## src/rtl/pulpino_boot_pkg.sv

```systemverilog
// Shared constants and types for the PULPino reset/boot sequencer.
package pulpino_boot_pkg;

    typedef logic [2:0] boot_state_t;

    localparam boot_state_t ST_HOLD    = 3'd0;
    localparam boot_state_t ST_RELEASE = 3'd1;
    localparam boot_state_t ST_RUN     = 3'd2;
    localparam boot_state_t ST_HALT    = 3'd3;

    localparam logic [1:0] CAUSE_POR  = 2'd0;
    localparam logic [1:0] CAUSE_BTN  = 2'd1;
    localparam logic [1:0] CAUSE_JTAG = 2'd2;

    localparam logic [7:0] COUNT_MAX = 8'hFF;

    typedef struct packed {
        logic jtag;
        logic btn;
    } reset_req_t;

    // One counter serves both timed phases, so it is sized for the longer one.
    function automatic int cnt_width(input int hold_cycles, input int fetch_cycles);
        int longest;
        longest = (hold_cycles > fetch_cycles) ? hold_cycles : fetch_cycles;
        return (longest < 2) ? 1 : $clog2(longest);
    endfunction

endpackage

```

## src/rtl/sync_debounce.sv

```systemverilog
// Two-flop synchronizer followed by a debounce counter: the output only
// follows the synchronized input after it has disagreed for DEBOUNCE_CYCLES edges.
module sync_debounce #(
    parameter int   DEBOUNCE_CYCLES = 250000,
    parameter logic RESET_VALUE     = 1'b1
) (
    input  logic clk,
    input  logic rst_n,
    input  logic raw,
    output logic level
);

    localparam int CW = (DEBOUNCE_CYCLES < 2) ? 1 : $clog2(DEBOUNCE_CYCLES);
    localparam logic [CW-1:0] LAST = CW'(DEBOUNCE_CYCLES - 1);

    logic [1:0]    sync;
    logic [CW-1:0] cnt;
    logic          stable;

    always_ff @(posedge clk or negedge rst_n) begin
        if (!rst_n) begin
            sync <= {2{RESET_VALUE}};
        end else begin
            sync <= {sync[0], raw};
        end
    end

    always_ff @(posedge clk or negedge rst_n) begin
        if (!rst_n) begin
            cnt    <= '0;
            stable <= RESET_VALUE;
        end else if (sync[1] == stable) begin
            cnt <= '0;
        end else if (cnt == LAST) begin
            stable <= sync[1];
            cnt    <= '0;
        end else begin
            cnt <= cnt + CW'(1);
        end
    end

    assign level = stable;

endmodule

```

## src/rtl/pulpino_boot_ctrl.sv

```systemverilog
// Reset and boot sequencer for PULPino: merges POR, button and JTAG resets and
// releases core reset, boot address and fetch enable in a fixed, timed order.
module pulpino_boot_ctrl
    import pulpino_boot_pkg::*;
#(
    parameter logic [31:0] BOOT_ADDR_DEFAULT  = 32'h0000_8000,
    parameter logic [31:0] BOOT_ADDR_ALT      = 32'h0000_0000,
    parameter int          DEBOUNCE_CYCLES    = 250000,
    parameter int          RESET_HOLD_CYCLES  = 16,
    parameter int          FETCH_DELAY_CYCLES = 8
) (
    input  logic        CLOCK_50,
    input  logic        reset_n,
    input  logic        key_rst_n_i,
    input  logic        jtag_reset_i,
    input  logic        halt_req_i,
    input  logic        boot_sel_i,
    output logic        core_rst_n_o,
    output logic        fetch_enable_o,
    output logic [31:0] boot_addr_o,
    output logic [2:0]  state_o,
    output logic [1:0]  reset_cause_o,
    output logic [7:0]  reset_count_o
);

    localparam int CNT_W = cnt_width(RESET_HOLD_CYCLES, FETCH_DELAY_CYCLES);
    localparam logic [CNT_W-1:0] HOLD_LAST  = CNT_W'(RESET_HOLD_CYCLES - 1);
    localparam logic [CNT_W-1:0] FETCH_LAST = CNT_W'(FETCH_DELAY_CYCLES - 1);

    logic [1:0]  jtag_sync;
    logic [1:0]  halt_sync;
    logic [1:0]  sel_sync;
    logic        key_level;
    reset_req_t  req;
    logic        por;
    logic        rq;

    boot_state_t      state;
    boot_state_t      state_nxt;
    logic [CNT_W-1:0] cnt;
    logic [CNT_W-1:0] cnt_nxt;
    logic             take_reset;
    logic             latch_boot;

    logic        core_rst_n;
    logic        fetch_en;
    logic [31:0] boot_addr;
    logic [1:0]  cause;
    logic [7:0]  count;

    always_ff @(posedge CLOCK_50 or negedge reset_n) begin
        if (!reset_n) begin
            jtag_sync <= 2'b00;
            halt_sync <= 2'b00;
            sel_sync  <= 2'b00;
        end else begin
            jtag_sync <= {jtag_sync[0], jtag_reset_i};
            halt_sync <= {halt_sync[0], halt_req_i};
            sel_sync  <= {sel_sync[0], boot_sel_i};
        end
    end

    sync_debounce #(
        .DEBOUNCE_CYCLES (DEBOUNCE_CYCLES),
        .RESET_VALUE     (1'b1)
    ) u_key_debounce (
        .clk   (CLOCK_50),
        .rst_n (reset_n),
        .raw   (key_rst_n_i),
        .level (key_level)
    );

    // por is high for the first edge only, so the hold window starts counting
    // once the request register carries a real sample of the synchronizers.
    always_ff @(posedge CLOCK_50 or negedge reset_n) begin
        if (!reset_n) begin
            req <= '0;
            por <= 1'b1;
        end else begin
            req.jtag <= jtag_sync[1];
            req.btn  <= ~key_level;
            por      <= 1'b0;
        end
    end

    assign rq = por | req.jtag | req.btn;

    always_comb begin
        state_nxt  = state;
        cnt_nxt    = cnt;
        take_reset = 1'b0;
        latch_boot = 1'b0;
        case (state)
            ST_HOLD: begin
                if (rq) begin
                    cnt_nxt = '0;
                end else if (cnt == HOLD_LAST) begin
                    state_nxt  = ST_RELEASE;
                    cnt_nxt    = '0;
                    latch_boot = 1'b1;
                end else begin
                    cnt_nxt = cnt + CNT_W'(1);
                end
            end
            ST_RELEASE: begin
                if (rq) begin
                    state_nxt  = ST_HOLD;
                    cnt_nxt    = '0;
                    take_reset = 1'b1;
                end else if (cnt == FETCH_LAST) begin
                    state_nxt = ST_RUN;
                    cnt_nxt   = '0;
                end else begin
                    cnt_nxt = cnt + CNT_W'(1);
                end
            end
            ST_RUN: begin
                if (rq) begin
                    state_nxt  = ST_HOLD;
                    cnt_nxt    = '0;
                    take_reset = 1'b1;
                end else if (halt_sync[1]) begin
                    state_nxt = ST_HALT;
                end
            end
            ST_HALT: begin
                if (rq) begin
                    state_nxt  = ST_HOLD;
                    cnt_nxt    = '0;
                    take_reset = 1'b1;
                end else if (!halt_sync[1]) begin
                    state_nxt = ST_RUN;
                end
            end
            default: begin
                state_nxt = ST_HOLD;
                cnt_nxt   = '0;
            end
        endcase
    end

    // Outputs are decoded from the next state so they switch on the same edge as the FSM.
    always_ff @(posedge CLOCK_50 or negedge reset_n) begin
        if (!reset_n) begin
            state      <= ST_HOLD;
            cnt        <= '0;
            core_rst_n <= 1'b0;
            fetch_en   <= 1'b0;
            boot_addr  <= BOOT_ADDR_DEFAULT;
            cause      <= CAUSE_POR;
            count      <= '0;
        end else begin
            state      <= state_nxt;
            cnt        <= cnt_nxt;
            core_rst_n <= (state_nxt != ST_HOLD);
            fetch_en   <= (state_nxt == ST_RUN);
            if (latch_boot) begin
                boot_addr <= sel_sync[1] ? BOOT_ADDR_ALT : BOOT_ADDR_DEFAULT;
            end
            if (take_reset) begin
                cause <= req.jtag ? CAUSE_JTAG : CAUSE_BTN;
                if (count != COUNT_MAX) begin
                    count <= count + 8'd1;
                end
            end
        end
    end

    assign core_rst_n_o   = core_rst_n;
    assign fetch_enable_o = fetch_en;
    assign boot_addr_o    = boot_addr;
    assign state_o        = state;
    assign reset_cause_o  = cause;
    assign reset_count_o  = count;

endmodule

```

## config.mk

```make
export PLATFORM = asap7
export DESIGN_NAME = pulpino_boot_ctrl
export DESIGN_NICKNAME = d
export VERILOG_FILES = /design/src/rtl/pulpino_boot_pkg.sv /design/src/rtl/sync_debounce.sv /design/src/rtl/pulpino_boot_ctrl.sv
export SDC_FILE = /design/constraint.sdc
export NUM_CORES = 1
export LEC_CHECK = 0
export BUFFER_PORTS_ARGS = -buffer_cell BUFx2_ASAP7_75t_R
export CAP_MARGIN = 20
export CORE_ASPECT_RATIO = 0.75
export CORE_MARGIN = 1
export CORE_UTILIZATION = 30
export CORNER = TC
export DETAILED_ROUTE_END_ITERATION = 7
export HOLD_SLACK_MARGIN = 8.0
export RECOVER_POWER = 100
export SYNTH_ARGS = -nofsm -noshare
export SYNTH_HDL_FRONTEND = slang
export SYNTH_SLANG_ARGS = --single-unit
```

## constraint.sdc

```tcl
# times in ps, capacitances in fF
create_clock -name CLOCK_50 -period 310 [get_ports CLOCK_50]
set_input_delay 62 -clock CLOCK_50 [delete_from_list [all_inputs] [get_ports CLOCK_50]]
set_output_delay 62 -clock CLOCK_50 [all_outputs]
set_load 1 [all_outputs]
```

After elaboration in Yosys (flattened, before gate mapping)
Index checks and enable logic that the tools add are counted.
{ "classes": {"n_addsub": 3, "n_eq_ne": 10, "muxes": 24, "bitwise": 4, "n_reduce_logical": 6} }
{ "ops": {"columns": ["cell", "n"], "rows": [
  ["$mux 18", 2],
  ["$mux 3", 8],
  ["$mux 4", 5],
  ["$add 18x1->18 const B", 1],
  ["$eq 18x18->1 const B", 1],
  ["$mux 16", 1],
  ["$pmux 3 s4", 1],
  ["$pmux 4 s3", 1],
  ["$eq 3x2->1 const B", 3],
  ["$add 8x1->8 const B", 1],
  ["$ne 8x8->1 const B", 1],
  ["$mux 1", 5],
  ["$add 4x1->4 const B", 1],
  ["$eq 4x3->1 const B", 1],
  ["$eq 4x4->1 const B", 1],
  ["$reduce_and 2->1", 2],
  ["$eq 3x1->1 const B", 1],
  ["$logic_not 3->1", 1],
  ["$reduce_bool 3->1", 1],
  ["$reduce_or 3->1", 1],
  ["$mux 2", 1],
  ["$ne 2x1->1 const B", 1],
  ["$not 1->1", 2],
  ["$or 1x1->1", 2],
  ["other kinds (2)", 2]
]} }
{ "word_totals": {"ff_bits": 81, "out_inout_bits": 47} }

Longest topological paths before layout
Gate-level depths: netlist of the first run.
{ "logic_depth": {"ltp_word": 5, "ltp_mapped": 5, "mapped_depth_nobuf": 4} }

Modules after synthesis
From an unflattened synthesis of the first run, not the netlist that was laid out.
{ "unflattened": {"hier_cells": 238, "area_unflattened_um2": 36.304} }
{ "modules_own_cells": {"columns": ["module", "instances", "cells_per_inst", "area_each_um2"], "rows": [
  ["pulpino_boot_ctrl", 1, 143, 20.295],
  ["sync_debounce", 1, 95, 16.009]
]} }

Worst setup path after synthesis of the first run
Ideal clock, no wire load.
{ "synth_path": {"kind": "register to register", "startpoint": "register u_key_debounce.cnt[0]", "endpoint": "register u_key_debounce.cnt[10]", "arrival_time_ps": 244.7, "required_ps": 291.2, "slack_ps": 46.6, "path_stages_with_launch": 6, "period_less_slack_ps": 263.4, "path_cell_list": "DFFASRHQNx1 OR4x1 BUFx6f OR4x1 XOR2x2 AND2x2"} }
{ "synth_via": {"elab_chain_len": 3, "elab_cells_between_ends": 4, "classes_between": "add/sub (1); eq/ne (1); mux (2)"} }
{ "synth_lines": {"columns": ["element", "line_no", "source"], "rows": [
  ["start: declaration", "sync_debounce.sv:17", "logic [CW-1:0] cnt;"],
  ["start signal: assignment", "sync_debounce.sv:38", "cnt <= cnt + CW'(1);"],
  ["$add 18x1->18 / $eq 18x18->1 (equally long branches)", "sync_debounce.sv:38, sync_debounce.sv:34", null],
  ["$mux 18 *", "sync_debounce.sv:34", "end else if (cnt == LAST) begin"],
  ["$mux 18 *", "sync_debounce.sv:32", "end else if (sync[1] == stable) begin"]
]} }
Mark *: on every way between the ends. The rest lies on a longest branch, timed or not.
A chain may end at the register's enable or synchronous reset.

Final worst setup path of the first run
{ "layout_path": {"startpoint": "register u_key_debounce.cnt[2]", "endpoint": "register u_key_debounce.cnt[10]"} }
Same word-level chain as after synthesis.

==> metrics.md, run 1 <==
| Metric | Value |
|---|---|
| Setup Crit Path Kind | reg -> reg |
| Routed M2 length | approximately 240 um |
| Most used flip-flop cell after synthesis | DFFASRHQNx1 |
| Flop pwr share | 0.500 |
| Post-synthesis sequential area ratio | 0.533 |
| Share of cells above drive strength 1 | 0.234 |
| Clock transition at the registers of the reported paths | 29 ps |
| Setup violators final | 0 |
| Vias in the first global route | between 2000 and 2500 |
| Gr usage total | 0.0433 |
| Final hold vios | 0 |
| CTS tree | done |
| First-pass GRT wire length | approximately 920 um |
| DP Area | ~40 um^2 |
| Antenna Violating Nets Remaining | 0 |
| Max Slew Vio Count | 0 |
| Largest net degree at the start of global routing | 27 |
| Placer congestion estimate | 0.548 |
| Net Sw Frac | 0.334 |
| R2r startpoint | u_key_debounce.cnt[2] |
| Worst endpoint required time | 354 ps |
| Synthesis-stage register bit count | 49 |
| P_sw | between 70 and 80 uW |
| Fin Setup TNS | 0 ps |
| Area Overhead vs Synth | 16.6% |
| Ys async rst share | 1.00 |
| Congestion Overflow GR | 0 |
| Reg area | between 15 and 20 um^2 |
| Via density | roughly 5.7 |
| Pwr/cell area | 5730 nW/um^2 |
| Syn_area_per_cell | roughly 0.15 um^2 |
| Chip Width | 14.4 um |
| Clock share of power | 0.420 |
| Row count | 34 |
| First-pass iteration count of the detailed router | 3 |
| Number of distinct library cells after synthesis | 29 |
| Hpwl dp | slightly above 400 um |
| FILL cells | 579 |
| Die Area | approximately 160 um^2 |
| Diode count | 0 |
| Clk sink count | 49 |
| Final Skew | 3.74 ps |
| Drt wl/cell | between 1 and 1.5 um |
| Worst slew pin tran | 122 ps |
| Die H | 11.3 um |
| Total CTS buffers | 5 |
| 1st-iter DRT viols | 64 |
| Number of I/O port buffers | 20 |
| Mapped cell area | 34.8 um^2 |
| Logic pwr share | 0.079 |
| Max Fclk | roughly 3.6 GHz |
| Final cycle utilization of the critical path | 0.904 |
| Final instance area | 40.6 um^2 |
| R2R depth | 4 |
| Int Pwr | 155 uW |
| Routed WL | about 550 um |
| Max-capacitance violation count | 0 |
| Clock buffer depth | 2 |
| NumNets Final | 313 |
| Synth Instances | 226 |
| DR WL M3 | roughly 240 um |
| Starting Density | 0.307 |
| Max-Slew Margin vs Limit | 0.618 |
| CP Capture Type | flip-flop |
| Clock period minus final worst setup slack | 280 ps |
| Critical path arrival | 324 ps |
| Via Count | about 2100 |
| P_leak | 0.0256 uW |
| Multi-input logic area | 12.5 um^2 |
| Crit start category | flip-flop |
| Core Area | 114 um^2 |
| Drc violations | 0 |
| Syn. warnings | 1 |
| R2R Setup Slk | approximately 30 ps |
| Ports | 53 |
| Outcome | finished clean |
| H-tree Lvls | 2 |
| WL M4 | 46 um |
| CTS root buf | BUFx4 |
| Worst vdd ir | 0.00170 V |
| Hold WC Path Type | in -> async |
| Most frequent cells in the layout | 49 x DFFASRHQNx1, 49 x TIEHIx1, 33 x TIELOx1 |
| Worst-skew pair later-pin latency | 59 ps |
| Worst r2r dst | u_key_debounce.cnt[10] |
| Worst-path fanout max | 11 |
| Design Power | 233 uW |
| Unrepaired setup endpoints after global routing | false |
[critical path: stages (launching register included)]
cell and delay (ps):
DFFASRHQNx1 73, OR4x1 74, OR4x1 59, XOR2x2 38, AND2x2 19
[final cells by class]
cell class | instances | share of cell area
multi-input combinational | 115 | 0.307
inverter | 25 | 0.0269
tap | 68 | 0.0488
clock inverter | 2 | 0.00431
clock buffer | 6 | 0.0144
sequential | 49 | 0.457
tie | 82 | 0.0883
timing repair buffer | 29 | 0.0531
[per-layer routing]
metal	global-route usage	up-vias	share of wire
M1	-	810	-
M4	0.0215	43	0.083
M6	0	0	0
M3	0.0742	99	0.43
M2	0.102	1173	0.43
M5	0.0165	0	0.054
M7	0	-	0
[synth_stat cells (4+ instances only)]
master | number | area share
AND2x2 | 8 | 0.020
AND3x1 | 15 | 0.038
AND4x1 | 8 | 0.023
AOI21x1 | 4 | 0.013
BUFx2 | 34 | 0.071
DFFASRHQNx1 | 49 | 0.53
INVx1 | 25 | 0.031
NAND2x1 | 8 | 0.020
NOR2x1 | 5 | 0.013
NOR3x1 | 4 | 0.018
OA211x2 | 4 | 0.013
OA21x2 | 8 | 0.023
OAI21x1 | 7 | 0.023
OR3x1 | 11 | 0.028
OR4x1 | 10 | 0.029
XNOR2x2 | 5 | 0.023
XOR2x2 | 5 | 0.023
[per-stage QoR]
stage                     setup WS, ps  hold WS, ps  utilization  cells
final                             29.9         13.3        0.358    376
after detailed placement          34.7         46.9        0.349    364
after global placement            39.3         47.0        0.349    364
after CTS                         30.7         14.9        0.358    376
after floorplan                   46.6         35.3            -    306
after global routing              21.4         12.1        0.358    376
[cell families (layout without fill, tap and decap cells)]
logic type | count (synthesis) | count (layout) | synth area share
simple gates | 77 | 77 | 0.217
compound gates | 28 | 28 | 0.0950
flops | 49 | 49 | 0.533
xor+xnor | 10 | 10 | 0.0460
buf+inv | 60 | 62 | 0.107
other cells | 2 | 82 | 0.00251
[how the worst max path moves through the flow]
stage	start	end	slack, ps	cells after the start
floorplan	u_key_debounce.cnt[0]	u_key_debounce.cnt[10]	47	5
global placement	u_key_debounce.cnt[2]	u_key_debounce.cnt[10]	39	4
detailed placement	u_key_debounce.cnt[2]	u_key_debounce.cnt[10]	35	4
CTS	u_key_debounce.cnt[2]	u_key_debounce.cnt[10]	31	4
global route	state_o[1]	state_o[1]	21	3
finish	u_key_debounce.cnt[2]	u_key_debounce.cnt[10]	30	4
[power by group through the flow]
| stage | Clock, uW | Sequential, uW | Combinational, uW |
|---|---|---|---|
| 6_report | 97.9 | 116 | 18.5 |
| 5_1_grt | 106 | 116 | 20.3 |
| 4_1_cts | 101 | 116 | 18.3 |
| 3_5_place_dp | 0 | 120 | 17.4 |
| 3_3_place_gp | 0 | 120 | 17.3 |
| 2_1_floorplan | 0 | 121 | 17.0 |
[state kept, by name, indices dropped and copies added (netlist names)]
name	flops
req	2
fetch_enable_o	1
u_key_debounce.level	1
cnt	4
halt_sync	2
u_key_debounce.sync	2
sel_sync	2
state_o	2
jtag_sync	2
reset_count_o	8
core_rst_n_o	1
boot_addr_o	1
por	1
u_key_debounce.cnt	18
reset_cause_o	2
[repair_timing]
item | CTS | global route
hold buffers | 4 | 0
setup buffers | 0 | 0
setup endpoints to repair | 0 | 0
hold endpoints to repair | 4 | 0
resized for setup | 0 | 0
No activity file was read; power rests on OpenSTA's default activity.
==> run 2: changes to the inputs <==
- clock period: 310 -> 300 ps (I/O delays scaled with it)
==> metrics.md, run 2 (synthesis gave the netlist of run 1 again) <==
| Metric | Value |
|---|---|
| Outcome | finished clean |
| Int Pwr | 172 uW |
| P_leak | between 0.02 and 0.03 uW |
| Vias in the first global route | 1990 |
| CTS tree | done |
| Chip Width | between 10 and 15 um |
| Total CTS buffers | 5 |
| Starting Density | 0.307 |
| Worst slew pin tran | about 110 ps |
| Congestion Overflow GR | 0 |
| Worst r2r dst | u_key_debounce.cnt[10] |
| Post-Route Utilization | 0.359 |
| 1st-iter DRT viols | 57 |
| Pwr/cell area | 6240 nW/um^2 |
| Gr usage total | 0.0428 |
| Unrepaired setup endpoints after global routing | false |
| Die H | 11.3 um |
| Clk sink count | 49 |
| Via Count | 2133 |
| Drc violations | 0 |
| CTS root buf | BUFx4 |
| Flop pwr share | 0.472 |
| Share of cells above drive strength 1 | 0.234 |
| Final cycle utilization of the critical path | 0.927 |
| Routed WL | 545 um |
| Ports | 53 |
| Clock share of power | 0.453 |
| Max Fclk | ~3.6 GHz |
| Crit start category | flip-flop |
| Most flops, register | u_key_debounce.cnt |
| CP Capture Type | flip-flop |
| R2r startpoint | u_key_debounce.cnt[2] |
| Max-Slew Margin vs Limit | 0.644 |
| Final Skew | 4.30 ps |
| Critical path startpoint | u_key_debounce.cnt[2] |
| Setup violators final | 0 |
| P_sw | roughly 83 uW |
| Critical path arrival | between 300 and 400 ps |
| Max Slew Vio Count | 0 |
| First-pass GRT wire length | approximately 910 um |
| Antenna Violating Nets Remaining | 0 |
| Number of I/O port buffers | 20 |
| Final hold vios | 0 |
| Placer congestion estimate | 0.548 |
| Via density | between 5 and 6 |
| Hold WC Path Type | in -> async |
| Clock period minus final worst setup slack | 278 ps |
| Worst endpoint required time | 345 ps |
| Setup Crit Path Kind | reg -> reg |
| Fin Setup TNS | 0 ps |
| FILL cells | around 570 |
| Drt wl/cell | 1.45 um |
| Diode count | 0 |
| Post-CTS setup repair buffer count | 0 |
| DR WL M3 | 235 um |
| R2R depth | 4 |
| Core Area | roughly 110 um^2 |
| Routed M2 length | 237 um |
| Worst vdd ir | 0.00199 V |
| Clock transition at the registers of the reported paths | 30 ps |
| NumNets Final | 313 |
| Max FFs per register | 18 |
| Largest net degree at the start of global routing | 27 |
| WL M4 | 40 um |
| Net Sw Frac | 0.325 |
| Area Overhead vs Synth | 17.0% |
| Hpwl dp | 406 um |
| Post-CTS resize count | 0 |
| Worst-path fanout max | 11 |
| Most frequent cells in the layout | 49 x DFFASRHQNx1, 49 x TIEHIx1, 33 x TIELOx1 |
| Clock buffer depth | 2 |
| Setup crit end | u_key_debounce.cnt[10] |
| First-pass iteration count of the detailed router | 2 |
| Logic pwr share | 0.075 |
| Worst-skew pair later-pin latency | 60 ps |
| Row count | 34 |
| H-tree Lvls | 2 |
| Max-capacitance violation count | 0 |
| Die Area | ~160 um^2 |
| R2R Setup Slk | 22 ps |
-- run 2: cell count changes in the layout (fill, tap and decap cells not counted) --
cell	before	now
BUFx10	0	1
BUFx2	27	26
INVx4	2	0
INVx5	0	2
-- run 2: area by class of cell --
class                   instances  area (um^2)  area share
flip-flops and latches         49         18.6       0.455
multi-input cells             115         12.5       0.306
clock inverters                 2        0.204     0.00501
tie cells                      82         3.59      0.0880
well taps                      68         1.98      0.0486
repair buffers                 29         2.16      0.0529
clock buffers                   6        0.714      0.0175
inverters                      25         1.09      0.0268
-- run 2: through the flow --
stage	hold WS (ps)	power (uW)	worst slack [ps]	cells	cell area, um^2
6_report	11.9	255	21.9	376	40.8
3_3_place_gp	46.8	142	28.9	364	39.6
5_1_grt	9.26	266	11.9	376	40.8
4_1_cts	11.8	258	22.5	376	40.8
3_5_place_dp	47.4	142	26.9	364	39.6
2_1_floorplan	33.3	142	36.6	306	38.3
-- run 2: worst min path at each step --
stage | start | endpoint | slack [ps] | cells after the start
CTS | halt_req_i | halt_sync[0] | 12 | 2
global placement | halt_sync[0] | halt_sync[1] | 47 | 1
finish | reset_n | fetch_enable_o | 12 | 1
global route | halt_req_i | halt_sync[0] | 9 | 2
floorplan | reset_n | boot_addr_o[15] | 33 | 0
detailed placement | u_key_debounce.sync[0] | u_key_debounce.sync[1] | 47 | 1
-- run 2: worst max-delay path: stages, from the launching register on --
cell         delay, ps
DFFASRHQNx1         73
OR4x1               74
OR4x1               58
XOR2x2              38
AND2x2              19
-- run 2: what timing repair did --
item,4_1_cts,5_1_grt
setup endpoints to repair,0,0
hold buffers,4,0
hold endpoints to repair,4,0
-- run 2: power groups by stage --
stage | Sequential [uW] | Combinational [uW] | Clock (uW)
final | 120 | 19.0 | 115
after global placement | 124 | 17.9 | 0
after detailed placement | 124 | 17.9 | 0
after CTS | 120 | 18.9 | 119
after floorplan | 125 | 17.6 | 0
after global routing | 120 | 21.0 | 125
-- run 2: layer usage --
layer / part of all wire / up-vias / GRT usage
M5: 0.059 / 0 / 0.0196
M2: 0.43 / 1189 / 0.100
M1: - / 810 / -
M6: 0 / 0 / 0
M4: 0.073 / 40 / 0.0193
M3: 0.43 / 94 / 0.0736
M7: 0 / - / 0
